## config.mk

```make
export PLATFORM = asap7
export DESIGN_NAME = drp_access_ctrl
export DESIGN_NICKNAME = d
export VERILOG_FILES = /design/src/rtl/drp_access_ctrl.sv
export SDC_FILE = /design/constraint.sdc
export NUM_CORES = 1
export LEC_CHECK = 0
export BUFFER_PORTS_ARGS = -buffer_cell BUFx4_ASAP7_75t_R
export CORE_MARGIN = 1.5
export CORE_UTILIZATION = 51
export CORNER = WC
export DETAILED_ROUTE_END_ITERATION = 8
export GPL_ROUTABILITY_DRIVEN = 1
export GPL_TIMING_DRIVEN = 0
export PLACE_DENSITY = 0.85
export SLEW_MARGIN = 15
export SYNTH_ARGS = -nofsm -noshare
export SYNTH_HDL_FRONTEND = slang
export SYNTH_SLANG_ARGS = --single-unit
```

## constraint.sdc

```tcl
# times in ps, capacitances in fF
create_clock -name clk -period 668 [get_ports clk]
set_clock_uncertainty 5 [all_clocks]
set_input_delay 100.2 -clock clk [delete_from_list [all_inputs] [get_ports clk]]
set_output_delay 100.2 -clock clk [all_outputs]
set_load 5 [all_outputs]
```

## src/rtl/drp_access_ctrl.sv

```systemverilog
// DRP access controller: turns single read/write/RMW requests into DRP
// bus transactions with a per-access timeout, status and error count.
//
// Ports:
//   clk, rst                       clock, synchronous active-high reset
//   req_valid/req_ready            request handshake (ready only in IDLE)
//   req_op/addr/wdata/mask         00 rd, 01 wr, 10 rmw, 11 reserved
//   rsp_valid/rdata/status         one-cycle response, held data/status
//   busy, err_count                activity flag, saturating error count
//   drp_en/we/addr/di              DRP master outputs
//   drp_do, drp_rdy                DRP slave returns
module drp_access_ctrl #(
    parameter int ADDR_W         = 10,
    parameter int DATA_W         = 16,
    parameter int TIMEOUT_CYCLES = 1000,
    parameter int TO_W           = 11
) (
    input  logic              clk,
    input  logic              rst,
    input  logic              req_valid,
    output logic              req_ready,
    input  logic [1:0]        req_op,
    input  logic [ADDR_W-1:0] req_addr,
    input  logic [DATA_W-1:0] req_wdata,
    input  logic [DATA_W-1:0] req_mask,
    output logic              rsp_valid,
    output logic [DATA_W-1:0] rsp_rdata,
    output logic [1:0]        rsp_status,
    output logic              busy,
    output logic [7:0]        err_count,
    output logic              drp_en,
    output logic              drp_we,
    output logic [ADDR_W-1:0] drp_addr,
    output logic [DATA_W-1:0] drp_di,
    input  logic [DATA_W-1:0] drp_do,
    input  logic              drp_rdy
);

    localparam logic [2:0] S_IDLE     = 3'd0;
    localparam logic [2:0] S_RD_ISSUE = 3'd1;
    localparam logic [2:0] S_RD_WAIT  = 3'd2;
    localparam logic [2:0] S_WR_ISSUE = 3'd3;
    localparam logic [2:0] S_WR_WAIT  = 3'd4;
    localparam logic [2:0] S_RESP     = 3'd5;

    localparam logic [1:0] OP_RD  = 2'b00;
    localparam logic [1:0] OP_WR  = 2'b01;
    localparam logic [1:0] OP_RMW = 2'b10;

    localparam logic [1:0] ST_OK  = 2'b00;
    localparam logic [1:0] ST_TO  = 2'b01;
    localparam logic [1:0] ST_BAD = 2'b10;

    localparam logic [TO_W-1:0] TO_LAST = TO_W'(TIMEOUT_CYCLES - 1);
    localparam logic [TO_W-1:0] TO_ONE  = TO_W'(1);

    logic [2:0]        state;
    logic [1:0]        op_q;
    logic [ADDR_W-1:0] addr_q;
    logic [DATA_W-1:0] wval_q;
    logic [DATA_W-1:0] mask_q;
    logic [DATA_W-1:0] rd_q;
    logic [TO_W-1:0]   to_cnt;
    logic              to_hit;

    assign to_hit = (to_cnt == TO_LAST);

    // Ready is withheld while reset is asserted, even though the
    // state register already sits in IDLE after the first reset edge.
    assign req_ready = (state == S_IDLE) && !rst;
    assign busy      = (state != S_IDLE);
    assign rsp_valid = (state == S_RESP);
    assign drp_en    = (state == S_RD_ISSUE) || (state == S_WR_ISSUE);
    assign drp_we    = (state == S_WR_ISSUE);
    assign drp_addr  = addr_q;
    assign drp_di    = wval_q;

    always_ff @(posedge clk) begin
        if (rst) begin
            state      <= S_IDLE;
            op_q       <= '0;
            addr_q     <= '0;
            wval_q     <= '0;
            mask_q     <= '0;
            rd_q       <= '0;
            to_cnt     <= '0;
            rsp_rdata  <= '0;
            rsp_status <= '0;
            err_count  <= '0;
        end else begin
            case (state)
                S_IDLE: begin
                    if (req_valid) begin
                        op_q   <= req_op;
                        addr_q <= req_addr;
                        wval_q <= req_wdata;
                        mask_q <= req_mask;
                        rd_q   <= '0;
                        case (req_op)
                            OP_RD, OP_RMW: state <= S_RD_ISSUE;
                            OP_WR:         state <= S_WR_ISSUE;
                            default: begin
                                state      <= S_RESP;
                                rsp_rdata  <= '0;
                                rsp_status <= ST_BAD;
                            end
                        endcase
                    end
                end
                S_RD_ISSUE: begin
                    to_cnt <= '0;
                    state  <= S_RD_WAIT;
                end
                S_RD_WAIT: begin
                    // A reply on the last wait cycle still wins over abort.
                    if (drp_rdy) begin
                        rd_q <= drp_do;
                        if (op_q == OP_RMW) begin
                            wval_q <= (drp_do & ~mask_q) | (wval_q & mask_q);
                            state  <= S_WR_ISSUE;
                        end else begin
                            rsp_rdata  <= drp_do;
                            rsp_status <= ST_OK;
                            state      <= S_RESP;
                        end
                    end else if (to_hit) begin
                        rsp_rdata  <= '0;
                        rsp_status <= ST_TO;
                        state      <= S_RESP;
                    end else begin
                        to_cnt <= to_cnt + TO_ONE;
                    end
                end
                S_WR_ISSUE: begin
                    to_cnt <= '0;
                    state  <= S_WR_WAIT;
                end
                S_WR_WAIT: begin
                    if (drp_rdy) begin
                        rsp_rdata  <= (op_q == OP_RMW) ? rd_q : '0;
                        rsp_status <= ST_OK;
                        state      <= S_RESP;
                    end else if (to_hit) begin
                        rsp_rdata  <= '0;
                        rsp_status <= ST_TO;
                        state      <= S_RESP;
                    end else begin
                        to_cnt <= to_cnt + TO_ONE;
                    end
                end
                S_RESP: begin
                    if ((rsp_status != ST_OK) && (err_count != 8'hFF)) begin
                        err_count <= err_count + 8'd1;
                    end
                    state <= S_IDLE;
                end
                default: state <= S_IDLE;
            endcase
        end
    end

endmodule

```

==> results.json, run 1 <==
{
  "outcome": "completed",
  "wl_m3_um": 771,
  "fin_nets": 820,
  "grt_pass1_wl_um": 2650,
  "ctsHoldBuffers": 0,
  "wl_m2_um": 645,
  "relSlewSlack_pct": 68.2,
  "initial_core_util_pct": 52.7,
  "worstSkewPairLatency_ps": 97,
  "cap_violations": 0,
  "cp_num_buf_inv": 5,
  "path_cells": "BUFx6f, INVx2, BUFx2, BUFx2, AND3x1, BUFx4",
  "cts_resized": 0,
  "cts_tree": "built",
  "viasPerCell": 6.83,
  "io_pins": 121,
  "dieHeight_um": 15.2,
  "groute.usage.overall_pct": 8.87,
  "cp.arrival_ps": 458,
  "portBuffers": 118,
  "first_global_vias": 5497,
  "fin_crit_sh_pct": 84.3,
  "period_needed_ps": 563,
  "dieArea_um2": 231,
  "hpwl_um": 1360,
  "numCtsBuffers": 9,
  "drt-total-wl_um": 1690,
  "clock_path_buffers": 2,
  "cpMostUsedCell": "BUFx2",
  "drcViolationCount": 0,
  "drtAntennaViolNets": 0,
  "setup_viol": 0,
  "worst_path_max_delay_cell": "DFFHQNx1",
  "syn_to_final_growth_pct": 22.5,
  "insertedDiodeCount": 0,
  "synthCells": 627,
  "drive_gt1_share_pct": 45.5,
  "die_w_um": 15.2,
  "h-tree-depth": 3,
  "ys_ff_latch": 100,
  "worst_ir_drop_vdd_v": 0.00146,
  "nFillCells": 793,
  "grt_start_max_net_pins": 17,
  "worstMarginPinSlew_ps": 102,
  "worstHoldPathType": "in -> reg",
  "fin_util_pct": 64.5,
  "cts_setup_buffers": 0,
  "clkTransAtPathRegs_ps": 43,
  "path_class": "reg -> out",
  "avgSynthCellArea_um2": 0.121,
  "rows": 44,
  "dr_wl_m4_um": 201,
  "drtIter0Drc": 103,
  "clock-sinks": 100,
  "yosysWarnings": 1,
  "tns_ps": 0,
  "core_area_um2": 144,
  "wl_per_cell_um": 1.99,
  "cp_slowest_stage_delay_ps": 88,
  "dp_slack_ps": 178,
  "slew_violations": 0,
  "worst_slack_ps": 105,
  "end_kind": "primary output",
  "hold_viol": 0,
  "fmax_mhz": 1780,
  "worstSetupStartpointType": "flip-flop",
  "syn-num-nets": 691,
  "synthDistinctLibCells": 31,
  "yosysSeqAreaShare_pct": 38.3,
  "cp_top_family": "buffers and inverters",
  "r2r_slack_ps": 187,
  "first_pass_iters": 4,
  "multiInputGateArea_um2": 35.7,
  "rsz0062_at_grt": "no",
  "clockRootBuffer": "BUFx4",
  "cp.required_ps": 563,
  "syn_area_um2": 76.1,
  "p_leak_uw": 1.34,
  "power-per-cell-area_nw_per_um2": 4660,
  "place.gp.congestion": 0.590,
  "critPathMaxFanout": 10,
  "grt-ovfl-total": 0,
  "num_vias": 5799,
  "seqCellArea_um2": 29.2
}
-- Yosys cell counts (all sizes together) --
master | n | share of area [%]
BUF | 105 | 11
DFFHQN | 100 | 38
INV | 63 | 3.6
NAND2 | 62 | 7.3
OA211 | 47 | 7.2
AO21 | 37 | 4.3
NOR2 | 37 | 4.3
AND3 | 32 | 3.7
OAI21 | 25 | 3.8
OA21 | 23 | 3.1
OR3 | 23 | 2.6
AO32 | 17 | 2.6
OR2 | 14 | 1.6
AND2 | 12 | 1.5
OR4 | 11 | 1.5
OR5 | 4 | 0.61
AOI21 | 3 | 0.46
XNOR2 | 3 | 0.63
XOR2 | 3 | 0.63
AND4 | 1 | 0.15
AND5 | 1 | 0.15
AO31 | 1 | 0.31
AOI211 | 1 | 0.23
NOR3 | 1 | 0.21
OAI22 | 1 | 0.19
-- sequential cells by signal, indices dropped and copies added (netlist names), 3 cells and up --
name and cells:
drp_addr 10, drp_di 16, err_count 8, mask_q 16, rd_q 16, rsp_rdata 16, state 3, to_cnt 11
-- worst reg2reg max path, delay by kind of cell (launching register included) --
kind / cells / stage delay, ps
AOI/OAI and AO/OA: 4 / 187
buffers and inverters: 5 / 184
DFF: 1 / 88
-- metrics by stage --
| step | power, uW | cells | hold WS (ps) | instance area [um2] |
|---|---|---|---|---|
| 5_1_grt | 447 | 849 | 66.6 | 93.2 |
| 6_report | 434 | 849 | 72.6 | 93.2 |
| 3_3_place_gp | 335 | 833 | 77.2 | 90.7 |
| 2_1_floorplan | 299 | 627 | 74.5 | 76.1 |
| 3_5_place_dp | 337 | 833 | 77.6 | 90.7 |
| 4_1_cts | 435 | 849 | 68.4 | 93.2 |
-- report_power, final --
part           internal (uW)  total, uW  leakage (uW)  switching (uW)
logic                   80.8        161          1.03            79.5
registers                163        170         0.264            6.69
clock network           55.7        103        0.0479            46.8
-- layout by cell type (no fill, tap or decap), drive strengths merged, types with 14 or more instances in the layout --
master,Yosys,final
BUF,105,237
DFFHQN,100,100
INV,63,65
NAND2,62,62
OA211,47,47
NOR2,37,37
AO21,37,37
AND3,32,32
OAI21,25,25
OR3,23,23
OA21,23,23
AO32,17,17
OR2,14,14
-- final cells by class --
type	count	share of cell area (%)
multi-input cells	359	38.4
flip-flops and latches	100	31.3
repair buffers	118	12.9
plain buffers	105	9.01
inverters	63	2.97
well taps	88	2.75
clock buffers	14	2.49
clock inverters	2	0.188
-- per-layer routing --
layer	global-route usage (%)	share of wire (%)	up-vias
M7	0	0	-
M6	0	0	0
M5	2.75	4.0	0
M4	3.15	12	65
M3	17.0	46	379
M2	20.3	38	3047
M1	-	-	2308
-- final timing paths --
check | from | to | cells after the start
setup / recovery | state[1] | drp_we | 6
hold reg to reg | rsp_status[0] | rsp_status[0] | 1
hold / removal | drp_rdy | state[2] | 3
setup reg to reg | state[1] | drp_di[8] | 9
-- cells by family after synthesis --
| group | Yosys count | synth area share [%] |
|---|---|---|
| compound gates | 155 | 22.2 |
| xor+xnor | 6 | 1.27 |
| buf+inv | 168 | 14.7 |
| flops | 100 | 38.3 |
| simple gates | 198 | 23.5 |
Power figures use the tool's default switching activity.
==> run 2, diff against run 1 <==
--- a/config.mk
+++ b/config.mk
@@ -5,6 +5,7 @@
 export SDC_FILE = /design/constraint.sdc
 export NUM_CORES = 1
 export LEC_CHECK = 0
+export ABC_AREA = 1
 export BUFFER_PORTS_ARGS = -buffer_cell BUFx4_ASAP7_75t_R
 export CORE_MARGIN = 1.5
 export CORE_UTILIZATION = 51
@@ -12,7 +13,7 @@
 export DETAILED_ROUTE_END_ITERATION = 8
 export GPL_ROUTABILITY_DRIVEN = 1
 export GPL_TIMING_DRIVEN = 0
-export PLACE_DENSITY = 0.85
+export PLACE_DENSITY = 0.88
 export SLEW_MARGIN = 15
 export SYNTH_ARGS = -nofsm -noshare
 export SYNTH_HDL_FRONTEND = slang
==> constraint.sdc (replaced) <==
# times in ps, capacitances in fF
create_clock -name clk -period 470 [get_ports clk]
set_clock_uncertainty 5 [all_clocks]
set_input_delay 70.5 -clock clk [delete_from_list [all_inputs] [get_ports clk]]
set_output_delay 70.5 -clock clk [all_outputs]
set_load 5 [all_outputs]
==> results.json, run 2 <==
{
  "outcome": "completed",
  "groute.usage.overall_pct": 8.87,
  "cts_tree": "built",
  "worst_ir_drop_vdd_v": 0.00227,
  "syn_area_um2": 77.1,
  "worstHoldPathType": "in -> reg",
  "min_delay_path_depth": 3,
  "core_area_um2": 149,
  "io_pins": 121,
  "cp.arrival_ps": 547,
  "path_class": "reg -> reg",
  "yosys.area_share.adder_pct": 0,
  "worstSkewPairLatency_ps": 98,
  "period_needed_ps": 455,
  "worst_slack_ps": 14.6,
  "rows": 45,
  "first_global_vias": 5589,
  "syn_to_final_growth_pct": 23.1,
  "synth_comb_area_leader": "simple AND/OR/NAND/NOR gates",
  "hold_path_startpoint": "req_op[1]",
  "min_to": "op_q[1]",
  "layout_commonest_cell": "BUFx4",
  "synth_top_area_share_pct": 37.8,
  "portBuffers": 119,
  "hold_viol": 0,
  "dp_slack_ps": -38.9,
  "path_cells": "NAND2x2, NOR2x2, NAND2x2, BUFx2, BUFx3, NAND2x1, OA211x2, BUFx2",
  "clockRootBuffer": "BUFx4",
  "synth-xor-area-share_pct": 0.208,
  "synth_async_sr_flop_share_pct": 0,
  "drtAntennaViolNets": 0,
  "ys.flop_type": "DFFHQNx1",
  "grt-ovfl-total": 0,
  "yosysWarnings": 1,
  "relSlewSlack_pct": 63.4,
  "synth_top_cell_by_area": "DFFHQNx1",
  "worstMarginPinSlew_ps": 117,
  "first_pass_iters": 4,
  "p_leak_uw": 1.28,
  "num_vias": 5823,
  "dieHeight_um": 15.3,
  "clock_path_buffers": 2,
  "fin_crit_sh_pct": 96.9,
  "clock-sinks": 100,
  "ff2ff_path_depth": 8,
  "whs_ps": 9.61,
  "cap_violations": 0,
  "numCtsBuffers": 9,
  "dieArea_um2": 234,
  "drive_gt1_share_pct": 34.6,
  "synth_compound_area_share_pct": 24.4,
  "crit_path_start": "state[1]",
  "setup_viol": 0,
  "viasPerCell": 6.59,
  "ys_top_cells_by_count": "INVx1 (109), DFFHQNx1 (100), AO21x1 (72), NAND2x1 (69), AOI21x1 (49)",
  "fmax_mhz": 2200,
  "critPathMaxFanout": 10,
  "initial_core_util_pct": 51.8,
  "yosysMostFrequentCell": "INVx1",
  "cp.required_ps": 562,
  "die_w_um": 15.3,
  "tns_ps": 0,
  "clkTransAtPathRegs_ps": 43,
  "power-per-cell-area_nw_per_um2": 6480,
  "reg2reg_to": "mask_q[11]",
  "final_cell_mix": "BUFx4 (127), INVx1 (109), DFFHQNx1 (100)",
  "yosysSeqAreaShare_pct": 37.8,
  "drt-total-wl_um": 1680,
  "h-tree-depth": 3,
  "ys_ff_latch": 100,
  "place.gp.congestion": 0.561,
  "worstSetupStartpointType": "flip-flop",
  "syn-num-nets": 712,
  "ys_top_cells_by_area": "DFFHQNx1 (38%), AO21x1 (8.2%), NAND2x1 (7.8%), AOI21x1 (7.4%), INVx1 (6.2%)",
  "fin_nets": 853,
  "avgSynthCellArea_um2": 0.119,
  "ctsHoldBuffers": 0,
  "r2r-start": "state[1]",
  "end_kind": "flip-flop",
  "insertedDiodeCount": 0,
  "r2r_slack_ps": 15,
  "slew_violations": 0,
  "synthDistinctLibCells": 29,
  "drtIter0Drc": 107,
  "drcViolationCount": 0,
  "synth-simple-area-share_pct": 26.4,
  "grt_start_max_net_pins": 16,
  "grt_pass1_wl_um": 2630,
  "wl_per_cell_um": 1.90,
  "fin_util_pct": 63.7,
  "cp_slowest_stage_delay_ps": 116,
  "synthCells": 648,
  "hpwl_um": 1360,
  "worst_path_max_delay_cell": "DFFHQNx1"
}
run 2: cell types whose count changed in the layout (fill, tap and decap cells not counted), moves of 9 or more:
cell	before	now
AO21x1	37	72
AOI21x1	3	49
NAND2x1	60	69
OR4x1	11	0
BUFx3	23	4
AO32x1	17	1
OR3x1	23	2
OR2x2	14	1
INVx1	62	109
OAI21x1	25	8
BUFx2	76	52
OA211x2	47	17
NAND3x1	0	19
AND2x2	11	22
run 2: critical path: cells and delay by family (launching register included):
| kind | cells | cell delay (ps) |
|---|---|---|
| buf+inv | 3 | 143 |
| compound gates | 1 | 55 |
| simple gates | 4 | 131 |
| flops | 1 | 116 |
run 2: where the power goes:
group          switching [uW]  internal, uW  leakage, uW
logic                     141           108        0.985
clock network            64.3          49.0       0.0299
registers                15.7           237        0.262
total                     221           393         1.28
run 2: worst max path at each step:
stage	end	slack, ps
floorplan	drp_di[12]	11
global placement	drp_di[14]	-25
detailed placement	drp_di[9]	-39
CTS	drp_di[6]	3
global route	rsp_rdata[4]	-0.7
finish	mask_q[11]	15
run 2: final cells by class:
cell class              count  area [um2]
clock inverters             2       0.175
flip-flops and latches    100        29.2
well taps                  90        2.62
plain buffers              50        4.02
clock buffers              14        1.59
fillers                   738        54.0
inverters                 111        4.90
multi-input cells         387        39.4
repair buffers            130        13.1
run 2: kinds of logic after synthesis:
group,Yosys count
AND/OR/NAND/NOR,206
AO/OA/AOI/OAI,180
buffers and inverters,161
flip-flops,100
XOR/XNOR,1
run 2: what timing repair did:
item                       in CTS  in global routing
pin swaps                       2                  5
gates resized for setup         3                 12
cloned                          0                  1
setup buffers                   5                  5
setup endpoints to repair      40                 45
run 2: stage by stage:
stage | instance area (um2) | std cells | total power [uW]
floorplan | 77.1 | 648 | 439
finish | 94.9 | 884 | 615
global route | 94.9 | 884 | 633
global placement | 91.9 | 857 | 493
CTS | 94.1 | 878 | 607
detailed placement | 91.9 | 857 | 497
run 2: per-layer routing:
metal  wire [um]  vias to the layer above  track usage [%]
M7             0                        -                0
M6             0                        0                0
M5            64                        0             2.60
M4           167                       91             3.66
M3           872                      323             19.3
M2           576                     3073             17.3
M1             -                     2336                -
==> run 3, diff against run 2 <==
--- a/config.mk
+++ b/config.mk
@@ -13,7 +13,7 @@
 export DETAILED_ROUTE_END_ITERATION = 8
 export GPL_ROUTABILITY_DRIVEN = 1
 export GPL_TIMING_DRIVEN = 0
-export PLACE_DENSITY = 0.88
+export PLACE_DENSITY = 0.85
 export SLEW_MARGIN = 15
 export SYNTH_ARGS = -nofsm -noshare
 export SYNTH_HDL_FRONTEND = slang
==> constraint.sdc (replaced) <==
# times in ps, capacitances in fF
create_clock -name clk -period 520 [get_ports clk]
set_clock_uncertainty 5 [all_clocks]
set_input_delay 78 -clock clk [delete_from_list [all_inputs] [get_ports clk]]
set_output_delay 78 -clock clk [all_outputs]
set_load 5 [all_outputs]
==> results.json, run 3 (same netlist as run 2, synthesis figures left out) <==
{
  "min_delay_path_depth": 3,
  "worst_path_max_delay_cell": "DFFHQNx2",
  "portBuffers": 119,
  "viasPerCell": 6.39,
  "clkTransAtPathRegs_ps": 40,
  "numCtsBuffers": 9,
  "p_leak_uw": 1.25,
  "core_area_um2": 149,
  "worst_slack_ps": 32.7,
  "insertedDiodeCount": 0,
  "path_class": "reg -> reg",
  "swShare_pct": 35.8,
  "drtAntennaViolNets": 0,
  "outcome": "completed",
  "sequentialPowerShare_pct": 42.2,
  "relSlewSlack_pct": 63.6,
  "worstHoldPathType": "in -> reg",
  "first_pass_iters": 6,
  "power_frac_clock_pct": 18.2,
  "hold_path_startpoint": "req_op[1]",
  "min_to": "op_q[1]",
  "seqCellArea_um2": 29.2,
  "hold_viol": 0,
  "layout_commonest_cell": "BUFx4",
  "place.gp.congestion": 0.556,
  "worstSetupStartpointType": "flip-flop",
  "fin_crit_sh_pct": 93.7,
  "setup_viol": 0,
  "h-tree-depth": 3,
  "worstSkewPairLatency_ps": 96,
  "syn_to_final_growth_pct": 21.6,
  "cp_top_family": "simple AND/OR/NAND/NOR gates",
  "dieArea_um2": 234,
  "power_switching_uw": 194,
  "worst_ir_drop_vdd_v": 0.00199,
  "drcViolationCount": 0,
  "cp_num_buf_inv": 2,
  "dieHeight_um": 15.3,
  "slew_violations": 0,
  "num_vias": 5595,
  "cap_violations": 0,
  "whs_ps": 22.1,
  "fin_nets": 844,
  "drtIter0Drc": 97,
  "multiInputGateArea_um2": 39.3,
  "clockRootBuffer": "BUFx4",
  "grt_pass1_wl_um": 2650,
  "end_kind": "flip-flop",
  "dp_slack_ps": 10.3,
  "die_w_um": 15.3,
  "r2r-start": "state[1]",
  "reg2reg_to": "rsp_rdata[6]",
  "ff2ff_path_depth": 8,
  "combPwrFrac_pct": 39.6,
  "wl_m2_um": 569,
  "tns_ps": 0,
  "wl_per_cell_um": 1.90,
  "rows": 45,
  "r2r_slack_ps": 33,
  "cp_slowest_stage_delay_ps": 114,
  "path_cells": "INVx2, NAND3x2, AOI21x1, OAI21x1, NAND2x2, BUFx4f, NAND2x1, AOI21x1",
  "final_cell_mix": "BUFx4 (128), INVx1 (109), DFFHQNx1 (99)",
  "cp.required_ps": 588,
  "nFillCells": 753,
  "cp.arrival_ps": 556,
  "critPathMaxFanout": 10,
  "dr_wl_m4_um": 167,
  "ctsHoldBuffers": 0,
  "hpwl_um": 1370,
  "drt-total-wl_um": 1660,
  "initial_core_util_pct": 51.8,
  "power-per-cell-area_nw_per_um2": 5780,
  "clock_path_buffers": 2,
  "fmax_mhz": 2050,
  "grt-ovfl-total": 0,
  "io_pins": 121,
  "groute.usage.overall_pct": 8.86,
  "wl_m3_um": 840,
  "cpMostUsedCell": "AOI21x1",
  "period_needed_ps": 487,
  "cts_tree": "built",
  "rsz0062_at_grt": "no",
  "first_global_vias": 5605,
  "drive_gt1_share_pct": 33.9,
  "grt_start_max_net_pins": 15,
  "p_int_uw": 346,
  "clock-sinks": 100,
  "worstMarginPinSlew_ps": 116
}
==> run 3: timing repair <==
action | in CTS | in global routing
setup endpoints to repair | 0 | 23
gates resized for setup | 0 | 1
setup buffers | 0 | 2
==> run 3: how the worst max path moves through the flow <==
stage	from	end	slack [ps]	cells past startpoint
2_1_floorplan	state[1]	drp_di[12]	61	8
3_3_place_gp	state[1]	drp_di[10]	23	8
3_5_place_dp	state[1]	drp_di[11]	10	8
4_1_cts	state[1]	drp_di[11]	3	8
5_1_grt	state[1]	rsp_rdata[6]	14	8
6_report	state[1]	rsp_rdata[6]	33	8
==> run 3: tightest hold or removal path: stages <==
cell	delay [ps]
BUFx4	35
INVx1	18
AOI21x1	16
==> run 3: cell type report <==
cell class | instances | area share [%]
inverter | 111 | 5.21
tap | 90 | 2.80
buffer | 50 | 4.03
multi-input combinational | 387 | 41.9
timing repair buffer | 121 | 13.1
clock buffer | 16 | 1.80
sequential | 100 | 31.1
==> run 3: power by group through the flow <==
stage               Sequential, uW  Clock, uW  Combinational, uW
global route                   229        104                224
finish                         228       98.7                214
floorplan                      234          0                162
global placement               236          0                210
CTS                            228       99.8                214
detailed placement             236          0                213
==> run 3: layer usage <==
layer | GRT usage (%) | part of all wire [%] | up-vias
M1 | - | - | 2317
M2 | 17.3 | 34 | 2898
M3 | 18.7 | 51 | 286
M4 | 3.88 | 10 | 94
M5 | 3.29 | 5.0 | 0
M6 | 0 | 0 | 0
M7 | 0 | 0 | -
==> run 3: stage by stage <==
step                      cell area (um2)  std cells  power (uW)  util (%)
after global routing                 93.7        875         557      62.9
after CTS                            93.6        873         542      62.8
after floorplan                      77.1        648         396         -
final                                93.7        875         541      62.9
after detailed placement             91.9        857         449      61.7
after global placement               91.9        857         446      61.7
